===== config.mk =====
export PLATFORM = asap7
export DESIGN_NAME = countdown_timer_ctrl
export DESIGN_NICKNAME = d
export VERILOG_FILES = /design/src/rtl/timer_pkg.sv /design/src/rtl/tick_prescaler.sv /design/src/rtl/countdown_timer_ctrl.sv
export SDC_FILE = /design/constraint.sdc
export NUM_CORES = 1
export LEC_CHECK = 0
export BUFFER_PORTS_ARGS = -buffer_cell BUFx4_ASAP7_75t_R
export CAP_MARGIN = 20
export CELL_PAD_IN_SITES_DETAIL_PLACEMENT = 0
export CELL_PAD_IN_SITES_GLOBAL_PLACEMENT = 2
export CORE_ASPECT_RATIO = 1.1
export CORE_MARGIN = 3
export CORE_UTILIZATION = 31
export CORNER = TC
export DETAILED_ROUTE_END_ITERATION = 12
export PLACE_DENSITY_LB_ADDON = 0.1
export SLEW_MARGIN = 20
export SYNTH_ARGS = -nofsm -noshare
export SYNTH_HDL_FRONTEND = slang
export SYNTH_SLANG_ARGS = --single-unit

===== constraint.sdc =====
# times in ps, capacitances in fF
create_clock -name clk -period 257 [get_ports clk]
set_input_delay 38.55 -clock clk [delete_from_list [all_inputs] [get_ports clk]]
set_output_delay 38.55 -clock clk [all_outputs]
set_load 1 [all_outputs]

===== src/rtl/timer_pkg.sv =====
// Shared types and default sizing for the countdown timer slice.
package timer_pkg;

    typedef enum logic [1:0] {
        IDLE = 2'd0,
        RUN  = 2'd1,
        DONE = 2'd2
    } timer_state_t;

    localparam int DEF_WIDTH      = 4;
    localparam int DEF_PRESCALE_W = 8;

endpackage


===== src/rtl/tick_prescaler.sv =====
// Prescale down-counter: reports terminal count while it sits at zero and
// reloads from prescale either on request or when it wraps.
module tick_prescaler #(
    parameter int PRESCALE_W = 8
) (
    input  logic                  clk,
    input  logic                  rst,
    input  logic                  en,
    input  logic                  reload,
    input  logic [PRESCALE_W-1:0] prescale,
    output logic                  tick
);

    logic [PRESCALE_W-1:0] pcnt;

    always_ff @(posedge clk or posedge rst) begin
        if (rst) begin
            pcnt <= '0;
        end else if (reload) begin
            pcnt <= prescale;
        end else if (en) begin
            if (pcnt == '0) begin
                pcnt <= prescale;
            end else begin
                pcnt <= pcnt - PRESCALE_W'(1);
            end
        end
    end

    // Registered compare only, so tick has no path from the inputs.
    assign tick = (pcnt == '0);

endmodule


===== src/rtl/countdown_timer_ctrl.sv =====
// Programmable countdown timer: start/stop control FSM, count register and
// prescaled tick generation with optional auto-reload at expiry.
//
//   state | meaning
//   IDLE  | stopped; count holds its last value, waits for start
//   RUN   | counting; count steps down on every prescaler tick
//   DONE  | one-shot run finished; count forced to 0 for one cycle
module countdown_timer_ctrl
    import timer_pkg::*;
#(
    parameter int WIDTH      = DEF_WIDTH,
    parameter int PRESCALE_W = DEF_PRESCALE_W
) (
    input  logic                  clk,
    input  logic                  rst,
    input  logic [WIDTH-1:0]      load_val,
    input  logic [PRESCALE_W-1:0] prescale,
    input  logic                  start,
    input  logic                  stop,
    input  logic                  auto_reload,
    output logic [WIDTH-1:0]      count,
    output logic                  busy,
    output logic                  tick,
    output logic                  expired
);

    timer_state_t     state, state_n;
    logic [WIDTH-1:0] count_n;
    logic             pre_en;
    logic             pre_reload;
    logic             pzero;

    tick_prescaler #(
        .PRESCALE_W(PRESCALE_W)
    ) u_prescaler (
        .clk     (clk),
        .rst     (rst),
        .en      (pre_en),
        .reload  (pre_reload),
        .prescale(prescale),
        .tick    (pzero)
    );

    always_ff @(posedge clk or posedge rst) begin
        if (rst) begin
            state <= IDLE;
            count <= '0;
        end else begin
            state <= state_n;
            count <= count_n;
        end
    end

    always_comb begin
        state_n    = state;
        count_n    = count;
        pre_en     = 1'b0;
        pre_reload = 1'b0;
        case (state)
            IDLE: begin
                if (start && !stop) begin
                    count_n    = load_val;
                    pre_reload = 1'b1;
                    state_n    = RUN;
                end
            end
            RUN: begin
                if (stop) begin
                    state_n = IDLE;
                end else if (start) begin
                    count_n    = load_val;
                    pre_reload = 1'b1;
                end else begin
                    // Prescaler advances (and self-reloads on its tick) only here.
                    pre_en = 1'b1;
                    if (pzero) begin
                        if (count != '0) begin
                            count_n = count - WIDTH'(1);
                        end else if (auto_reload) begin
                            count_n = load_val;
                        end else begin
                            state_n = DONE;
                        end
                    end
                end
            end
            DONE: begin
                count_n = '0;
                state_n = IDLE;
            end
            default: begin
                count_n = '0;
                state_n = IDLE;
            end
        endcase
    end

    assign busy    = (state == RUN);
    assign tick    = busy && pzero;
    assign expired = tick && (count == '0);

endmodule


==> results.cfg, run 1 <==
[status]
outcome = complete, but fails checks
failed_checks = negative setup slack

[critical_path]
timing.critical_path.required_ps = 218
criticalPathCategory = reg2out
worstSetupEndpointType = output port
worst-r2r-setup-slack_ps = 8
critical_path.max_fanout = 3
cp-start-kind = flop
worst_ep_arrival_time_ps = 221

[power]
p_sw_share_pct = 34.4
leakage_nw = 16.2
power_switching_mw = 0.0997
power_frac_comb_pct = 51.3
clockPowerShare_pct = 16.4
peakVddDrop_mv = 2.36
power_per_cell_area_mw_per_mm2 = 13600
power.share.sequential_pct = 32.3
power_report.internal_total_mw = 0.190
design_power_total_mw = 0.290

[placed_design]
dpl.cell_count = 215
gp_congestion = 0.508
portBuffers = 23
dp.final_hpwl_um = 318

[floorplan]
core-area_um2 = 46.2
num_rows = 26
io_pins = 24
die_height_um = 13.3
initial_standard_cell_utilization_of_the_core_pct = 32.5
fp.dieArea_um2 = 168
die_width_um = 12.6

[synth]
synth-seq-cells = 14
seq_area_frac_synth_pct = 35.3
ys.warnings.count = 1
synthDominantCellAreaShare_pct = 35.3
ys_types = 27
post_synth.cell_area_avg_um2 = 0.129
area_contributors_post_synth = DFFASRHQNx1_ASAP7_75t_R 35%, AO21x1_ASAP7_75t_R 8.1%, NAND2x1_ASAP7_75t_R 5.2%
synth_top_cell_by_area = DFFASRHQNx1_ASAP7_75t_R
post_synth_instance_area_um2 = 15.0
syn-instance-count = 117

[cells_and_area]
stdcell_count = 226
area_growth_syn_to_layout_pct = 41.9
final_layout_size_suffix_gt1_share_pct = 43.7
most_common_cell_after_layout_fill_and_taps_aside = BUFx4_ASAP7_75t_R
insertedDiodeCount = 0
final_net_count = 192
layout_common_cells = 21 x BUFx4_ASAP7_75t_R, 20 x BUFx3_ASAP7_75t_R, 15 x INVx1_ASAP7_75t_R

[sta]
timing.final.max_slew_violations = 0
clock-skew-final_ps = 3.83
setup_total_negative_slack_ps = -2.23
layout_setup_ws_ps = -2.23
grt_setup_unrepaired = true
timing.fmax_ghz = 3.86
finalSetupViolCount = 1
slew-limit-headroom_pct = 60.8
hold_violations = 0
post-route-period-util_pct = 101
tightest_slew_ps = 125
fin_crit_ps = 259

[route]
routed-via-count = 1281
drt-initial-drc-count = 13
wl_m2_um = 155
firstDrtPassIters = 3
postRouteWirelength_um = 381
m4RoutedLength_um = 27
m3_length_um = 173
post_drt_via_cell_ratio = 5.67
route.detailed.drc = 0
final_routed_wire_length_divided_by_cell_count_um = 1.69
ant_nets = 0

[clock_tree]
cts-buffers-inserted = 3
cts_tree = built
numClockSinks = 14
cts-root-buf = BUFx2_ASAP7_75t_R
cts_hold_buffers = 0
clk_buf_depth = 2
clock_latency_ps = 44
path_clk_slew_ps = 28
htree_num_levels = 1

[global_routing]
grt_first_pass_wirelength_um = 598
grt_overflow_total = 0
grt_max_degree = 15
groute.usage.overall_pct = 2.77
vias_in_the_first_global_route = 1224

[run]
max_cap_viol_count = 0

[worst_hold_path]
worst_hold_path_type = in2reg
[logic make-up after synthesis]
kind of cell           after synthesis  synth area share, %
flip-flops                          14                 35.3
buffers and inverters               18                 6.88
AO/OA/AOI/OAI                       40                 29.7
XOR/XNOR                             1                 1.07
AND/OR/NAND/NOR                     43                 26.7
other                                1                0.291
[registers in the layout, summed over array words and instances, names as in the netlist]
name              cells
state                 2
u_prescaler.pcnt      8
count                 4
[worst max-delay path, cell delays in order (launching register included)]
cell and delay, ps:
DFFASRHQNx1_ASAP7_75t_R 66, AND5x2_ASAP7_75t_R 46, AND2x4_ASAP7_75t_R 22, AND3x1_ASAP7_75t_R 25, BUFx4f_ASAP7_75t_R 18
[path summary, 6_finish.rpt]
path / startpoint / endpoint / cells past startpoint
max reg2reg: count[1]$_DFFE_PP0P_ / count[3]$_DFFE_PP0P_ / 7
min: prescale[3] / u_prescaler.pcnt[3]$_DFFE_PP0P_ / 3
min reg2reg: u_prescaler.pcnt[5]$_DFFE_PP0P_ / u_prescaler.pcnt[5]$_DFFE_PP0P_ / 2
max in group asynchronous: rst / u_prescaler.pcnt[7]$_DFFE_PP0P_ / 2
min in group asynchronous: rst / count[2]$_DFFE_PP0P_ / 2
max: u_prescaler.pcnt[4]$_DFFE_PP0P_ / expired / 4
[power groups by stage]
stage	combinational, mW	sequential [mW]	clock (mW)
floorplan	0.0774	0.106	0
global placement	0.134	0.0975	0
detailed placement	0.135	0.0981	0
CTS	0.150	0.0937	0.0481
global route	0.157	0.0951	0.0506
finish	0.149	0.0936	0.0474
[synthesized netlist by cell type]
| library cell | instances |
|---|---|
| OR3x1_ASAP7_75t_R | 8 |
| AO22x2_ASAP7_75t_R | 1 |
| BUFx3_ASAP7_75t_R | 1 |
| TIEHIx1_ASAP7_75t_R | 1 |
| AND2x2_ASAP7_75t_R | 8 |
| OAI21x1_ASAP7_75t_R | 2 |
| OA211x2_ASAP7_75t_R | 5 |
| AND5x2_ASAP7_75t_R | 1 |
| AO33x2_ASAP7_75t_R | 1 |
| OA22x2_ASAP7_75t_R | 1 |
| OAI22x1_ASAP7_75t_R | 3 |
| NOR2x1_ASAP7_75t_R | 6 |
| NAND2x1_ASAP7_75t_R | 9 |
| BUFx6f_ASAP7_75t_R | 2 |
| XOR2x2_ASAP7_75t_R | 1 |
| OA21x2_ASAP7_75t_R | 7 |
| OR4x1_ASAP7_75t_R | 2 |
| AO22x1_ASAP7_75t_R | 1 |
| AO21x1_ASAP7_75t_R | 14 |
| OR2x2_ASAP7_75t_R | 1 |
| AOI21x1_ASAP7_75t_R | 3 |
| AO31x2_ASAP7_75t_R | 1 |
| AND3x1_ASAP7_75t_R | 6 |
| INVx1_ASAP7_75t_R | 15 |
| DFFASRHQNx1_ASAP7_75t_R | 14 |
| AND4x1_ASAP7_75t_R | 2 |
| AO32x2_ASAP7_75t_R | 1 |
[layer usage]
| metal | part of all wire, % | global-route usage [%] | vias to the layer above |
|---|---|---|---|
| M7 | 0 | 0 | - |
| M6 | 0 | 0 | 0 |
| M5 | 6.6 | 1.36 | 0 |
| M4 | 7.1 | 1.21 | 14 |
| M3 | 45 | 5.09 | 47 |
| M2 | 41 | 5.88 | 707 |
| M1 | - | - | 513 |
[layout make-up]
cell class / instances / area, um^2
Clock buffer: 4 / 0.394
Tie cell: 14 / 0.612
Inverter: 15 / 0.656
Fill cell: 266 / 24.9
Sequential cell: 14 / 5.31
Timing Repair Buffer: 43 / 4.13
Tap cell: 52 / 1.52
Multi-Input combinational cell: 84 / 8.73
[repair_timing]
action / in CTS / in global routing
gates resized for setup: 3 / 1
setup endpoints to repair: 3 / 2
pin swaps: 1 / 0
setup buffers: 6 / 1
[metrics by stage]
step                      setup WS (ps)  hold slack, ps  utilization [%]  cell area [um^2]
final                             -2.23            18.9             46.2              21.3
after global routing              -9.90            16.9             46.2              21.3
after CTS                         -3.88            19.0             45.9              21.2
after detailed placement           9.63            71.7             43.8              20.2
after global placement             14.4            71.1             43.8              20.2
after floorplan                    2.56            45.6                -              15.6
Note: power is estimated with default switching activity, not from simulation.
==> run 2: changes to the inputs <==
--- a/config.mk
+++ b/config.mk
@@ -15,6 +15,7 @@
 export CORNER = TC
 export DETAILED_ROUTE_END_ITERATION = 12
 export PLACE_DENSITY_LB_ADDON = 0.1
+export SKIP_CTS_REPAIR_TIMING = 1
 export SLEW_MARGIN = 20
 export SYNTH_ARGS = -nofsm -noshare
 export SYNTH_HDL_FRONTEND = slang
==> run 2 against run 1 <==
Against the previous run: the run still ends with negative setup slack unresolved; final area fell by 0.41%; register-to-register slack lost 4 ps; critical endpoint unchanged; count of clock-buffer cells in the layout is the same; maximum frequency fell by 0.86%; first-iteration DRC count grew 46%; sequential share of layout area rose by 0.10 points; utilization down 0.19 points; final cell count fell by 1.3%; highest routed layer unchanged; via count down 2.8%; non-clock buffer count fell by 3.
==> results.cfg, run 2 (synthesis gave the netlist of run 1 again) <==
[cells_and_area]
largest_register_ffs = 8
stdcell_count = 223
regMostFlops = u_prescaler.pcnt
area_growth_syn_to_layout_pct = 41.3
most_common_cell_after_layout_fill_and_taps_aside = BUFx4_ASAP7_75t_R
insertedDiodeCount = 0
final_net_count = 189
final_layout_size_suffix_gt1_share_pct = 43.9
reg_top3 = u_prescaler.pcnt: 8 flops, count: 4 flops, state: 2 flops
layout_common_cells = 21 x BUFx4_ASAP7_75t_R, 17 x BUFx3_ASAP7_75t_R

[critical_path]
regToRegStartpoint = count[1]$_DFFE_PP0P_
critical_path.max_fanout = 4
timing.critical_path.required_ps = 218
criticalPathCategory = reg2out
path_cells = AND3x4 > AND2x2 > AND3x1 > BUFx4f
critPathTopFamily = simple AND/OR/NAND/NOR gates
worstSetupEndpointType = output port
critPathMaxStageDelay_ps = 77
worst-r2r-setup-slack_ps = 3
worst_path_max_delay_cell = DFFASRHQNx1_ASAP7_75t_R
cp-start-kind = flop
worst_ep_arrival_time_ps = 223
critPathBufInv = 1
critical_path.reg2reg.endpoint = count[3]$_DFFE_PP0P_
r2r.worst_path.cells = 7

[power]
design_power_total_mw = 0.283
power_report.internal_total_mw = 0.184
clockPowerShare_pct = 16.7
peakVddDrop_mv = 2.38
power_switching_mw = 0.0990
power.share.sequential_pct = 33.9
power_frac_comb_pct = 49.4
leakage_nw = 16.1
power_per_cell_area_mw_per_mm2 = 13300
p_sw_share_pct = 35.0

[sta]
finalSetupViolCount = 1
slew-limit-headroom_pct = 61.4
timing.fmax_ghz = 3.82
fin_crit_ps = 261
grt_setup_unrepaired = true
post-route-period-util_pct = 102
fin_hold_ws_ps = 19.3
timing.final.max_slew_violations = 0
tightest_slew_ps = 124
clock-skew-final_ps = 3.54
hold_violations = 0
layout_setup_ws_ps = -4.47

[clock_tree]
cts-root-buf = BUFx2_ASAP7_75t_R
cts_tree = built
clk_buf_depth = 2
htree_num_levels = 1
clock_latency_ps = 43
numClockSinks = 14
path_clk_slew_ps = 28
cts-buffers-inserted = 3

[route]
postRouteWirelength_um = 377
route.detailed.drc = 0
post_drt_via_cell_ratio = 5.58
firstDrtPassIters = 3
ant_nets = 0
routed-via-count = 1245
drt-initial-drc-count = 19
final_routed_wire_length_divided_by_cell_count_um = 1.69

[status]
outcome = complete, but fails checks
failed_checks = negative setup slack

[worst_hold_path]
worst_hold_path_type = in2reg
worst_hold_start = prescale[3]
holdPathStages = 3
min_to = u_prescaler.pcnt[3]$_DFFE_PP0P_

[floorplan]
num_rows = 26
io_pins = 24
core-area_um2 = 46.2
die_width_um = 12.6
fp.dieArea_um2 = 168
initial_standard_cell_utilization_of_the_core_pct = 32.5
die_height_um = 13.3

[global_routing]
groute.usage.overall_pct = 2.71
grt_first_pass_wirelength_um = 583
grt_overflow_total = 0
grt_max_degree = 15
vias_in_the_first_global_route = 1182

[run]
max_cap_viol_count = 0

[placed_design]
dp.final_hpwl_um = 318
dpl.cell_count = 215
portBuffers = 23
preCtsSetupSlack_ps = 9.63
gp_congestion = 0.508
## run 2: power by group through the flow
stage                     logic (mW)  registers, mW  clock network (mW)
after floorplan               0.0774          0.106                   0
after global placement         0.134         0.0975                   0
after detailed placement       0.135         0.0981                   0
after CTS                      0.135         0.0962              0.0481
after global routing           0.147         0.0978              0.0502
final                          0.140         0.0960              0.0472
## run 2: metrics by stage
stage | TNS (ps) | instance area, um^2 | utilization [%]
4_1_cts | -46.0 | 20.6 | 44.6
3_5_place_dp | 0 | 20.2 | 43.8
5_1_grt | -17.6 | 21.3 | 46.0
6_report | -4.47 | 21.3 | 46.0
2_1_floorplan | 0 | 15.6 | -
3_3_place_gp | 0 | 20.2 | 43.8
## run 2: layer usage
layer / track usage, % / wire (um)
M5: 1.36 / 24
M2: 5.76 / 157
M6: 0 / 0
M7: 0 / 0
M4: 1.35 / 26
M3: 4.81 / 169
## run 2: worst max-delay path by stage
stage,cells past startpoint,from,end
after floorplan,5,u_prescaler.pcnt[0]$_DFFE_PP0P_,u_prescaler.pcnt[0]$_DFFE_PP0P_
after global placement,5,u_prescaler.pcnt[3]$_DFFE_PP0P_,u_prescaler.pcnt[4]$_DFFE_PP0P_
after detailed placement,5,u_prescaler.pcnt[3]$_DFFE_PP0P_,u_prescaler.pcnt[4]$_DFFE_PP0P_
after CTS,4,state[0]$_DFFE_PP0P_,expired
after global routing,4,count[0]$_DFFE_PP0P_,expired
final,4,count[0]$_DFFE_PP0P_,expired
## run 2: worst register-to-register path: cells and delay by family, from the launching register on
kind	cells	stage delay, ps
buf+inv	2	53
simple gates	2	54
compound gates	3	60
flops	1	70
## run 2: cell type report
cell class / instances / area [um^2]
repair buffers: 40 / 3.86
multi-input cells: 84 / 8.89
fillers: 267 / 25.0
inverters: 15 / 0.671
tie cells: 14 / 0.612
clock buffers: 4 / 0.394
flip-flops and latches: 14 / 5.31
well taps: 52 / 1.52
==> run 3: changes to the inputs <==
--- a/config.mk
+++ b/config.mk
@@ -10,11 +10,12 @@
 export CELL_PAD_IN_SITES_DETAIL_PLACEMENT = 0
 export CELL_PAD_IN_SITES_GLOBAL_PLACEMENT = 2
 export CORE_ASPECT_RATIO = 1.1
-export CORE_MARGIN = 3
+export CORE_MARGIN = 1
 export CORE_UTILIZATION = 31
 export CORNER = TC
 export DETAILED_ROUTE_END_ITERATION = 12
 export PLACE_DENSITY_LB_ADDON = 0.1
+export REMOVE_ABC_BUFFERS = 1
 export SKIP_CTS_REPAIR_TIMING = 1
 export SLEW_MARGIN = 20
 export SYNTH_ARGS = -nofsm -noshare
==> run 3 against run 2 <==
Against the previous run: the run still ends with negative setup slack unresolved; sequential share of layout area up 0.19 points; total power shrank 0.27%; combinational power about the same; utilization down 0.35 points; sequential power hardly changed; largest cell class unchanged.
==> results.cfg, run 3 (synthesis gave the netlist of run 1 again) <==
[status]
outcome = complete, but fails checks
failed_checks = negative setup slack

[power]
power_frac_comb_pct = 49.3
power_per_cell_area_mw_per_mm2 = 13400
leakage_nw = 15.9
power.share.sequential_pct = 34.1
power_report.internal_total_mw = 0.184
power_switching_mw = 0.0985
p_sw_share_pct = 34.9
clockPowerShare_pct = 16.6
peakVddDrop_mv = 2.44
design_power_total_mw = 0.282

[critical_path]
timing.critical_path.to = expired
path_cells = AND5x2 > AND2x4 > AND3x1 > BUFx4f
cp-startpoint = u_prescaler.pcnt[3]$_DFFE_PP0P_
critPathTopFamily = simple AND/OR/NAND/NOR gates
worst_ep_arrival_time_ps = 222
worstSetupEndpointType = output port
timing.critical_path.depth = 4
critPathMaxStageDelay_ps = 67
critical_path.max_fanout = 3
critPathBufInv = 1
criticalPathCategory = reg2out
regToRegStartpoint = u_prescaler.pcnt[3]$_DFFE_PP0P_
worst_path_max_delay_cell = DFFASRHQNx1_ASAP7_75t_R
critical_path.reg2reg.endpoint = count[0]$_DFFE_PP0P_
timing.critical_path.required_ps = 218
r2r.worst_path.cells = 6
cp-start-kind = flop
worst-r2r-setup-slack_ps = 2

[global_routing]
grt_overflow_total = 0
grt_max_degree = 15
grt_first_pass_wirelength_um = 541
grt_util_m4_pct = 1.26
m2_usage_pct = 11.1
m3_usage_pct = 11.0
vias_in_the_first_global_route = 1253
groute.usage.overall_pct = 5.20
grt_busiest_layer = M2

[route]
post_drt_via_cell_ratio = 5.84
route.detailed.drc = 0
firstDrtPassIters = 2
m4RoutedLength_um = 20
drt-initial-drc-count = 45
wl_m2_um = 136
m3_length_um = 172
postRouteWirelength_um = 340
final_routed_wire_length_divided_by_cell_count_um = 1.53
routed-via-count = 1297
ant_nets = 0

[sta]
fin_hold_ws_ps = 20.1
hold_violations = 0
tightest_slew_ps = 127
timing.fmax_ghz = 3.84
grt_setup_unrepaired = true
fin_crit_ps = 260
post-route-period-util_pct = 101
timing.final.max_slew_violations = 0
finalSetupViolCount = 2
slew-limit-headroom_pct = 60.4
clock-skew-final_ps = 2.79
layout_setup_ws_ps = -3.39

[clock_tree]
htree_num_levels = 1
clock_latency_ps = 43
cts-buffers-inserted = 3
clk_buf_depth = 2
numClockSinks = 14
cts-root-buf = BUFx2_ASAP7_75t_R
cts_tree = built
path_clk_slew_ps = 27

[placed_design]
dpl.cell_count = 213
gp_congestion = 0.507
placed_area_um2 = 20.1
portBuffers = 23
dp.final_hpwl_um = 266

[floorplan]
die_height_um = 9.31
core-area_um2 = 46.2
die_width_um = 8.64
initial_standard_cell_utilization_of_the_core_pct = 32.5
num_rows = 26
fp.dieArea_um2 = 80.4
io_pins = 24

[cells_and_area]
area_growth_syn_to_layout_pct = 40.2
nFillCells = 266
final_layout_size_suffix_gt1_share_pct = 42.9
most_common_cell_after_layout_fill_and_taps_aside = BUFx4_ASAP7_75t_R
regMostFlops = u_prescaler.pcnt
layout_common_cells = 22 x BUFx4_ASAP7_75t_R, 16 x BUFx3_ASAP7_75t_R
multiInputGateArea_um2 = 8.84
stdcell_count = 222
core_util_final_pct = 45.6
area.sequential_um2 = 5.31
largest_register_ffs = 8
reg_top3 = u_prescaler.pcnt: 8 flops, count: 4 flops, state: 2 flops
insertedDiodeCount = 0
final_net_count = 188
stdcell_area_um2 = 21.1

[run]
max_cap_viol_count = 0

[worst_hold_path]
holdPathStages = 3
worst_hold_path_type = in2reg
==> run 3: power groups by stage <==
stage               combinational (mW)  clock, mW  sequential, mW
floorplan                       0.0754          0           0.106
global placement                 0.128          0          0.0991
detailed placement               0.129          0          0.0994
CTS                              0.129     0.0482          0.0975
global route                     0.145     0.0495          0.0973
finish                           0.139     0.0469          0.0961
==> run 3: worst min-delay path by stage <==
stage | from | to | slack [ps]
4_1_cts | prescale[3] | u_prescaler.pcnt[3]$_DFFE_PP0P_ | 19
5_1_grt | prescale[3] | u_prescaler.pcnt[3]$_DFFE_PP0P_ | 18
3_3_place_gp | prescale[7] | u_prescaler.pcnt[7]$_DFFE_PP0P_ | 71
2_1_floorplan | prescale[3] | u_prescaler.pcnt[3]$_DFFE_PP0P_ | 46
3_5_place_dp | prescale[3] | u_prescaler.pcnt[3]$_DFFE_PP0P_ | 72
6_report | prescale[3] | u_prescaler.pcnt[3]$_DFFE_PP0P_ | 20
==> run 3: stage by stage <==
stage               TNS [ps]  worst slack [ps]
global placement           0              10.5
global route           -19.6             -9.46
detailed placement         0              7.66
CTS                    -47.9             -25.3
floorplan              -2.58             -2.58
finish                 -4.71             -3.39
==> run 3: worst reg2reg max path, stage delays in order (launching register included) <==
cell,delay [ps]
DFFASRHQNx1_ASAP7_75t_R,67
AND5x2_ASAP7_75t_R,47
AND2x4_ASAP7_75t_R,22
BUFx3_ASAP7_75t_R,17
AO31x2_ASAP7_75t_R,35
AND4x1_ASAP7_75t_R,35
OR3x1_ASAP7_75t_R,18
==> run 3: final cells by class <==
| cell class | instances | share of cell area, % |
|---|---|---|
| multi-input combinational | 84 | 41.9 |
| sequential | 14 | 25.2 |
| timing repair buffer | 39 | 17.8 |
| tap | 52 | 7.19 |
| inverter | 15 | 3.18 |
| tie | 14 | 2.90 |
| clock buffer | 4 | 1.87 |
==> run 3: metal layers <==
metal | share of wire, % | up-vias
M7 | 0 | -
M6 | 0 | 0
M5 | 3.2 | 0
M4 | 5.9 | 11
M3 | 51 | 52
M2 | 40 | 729
M1 | - | 505
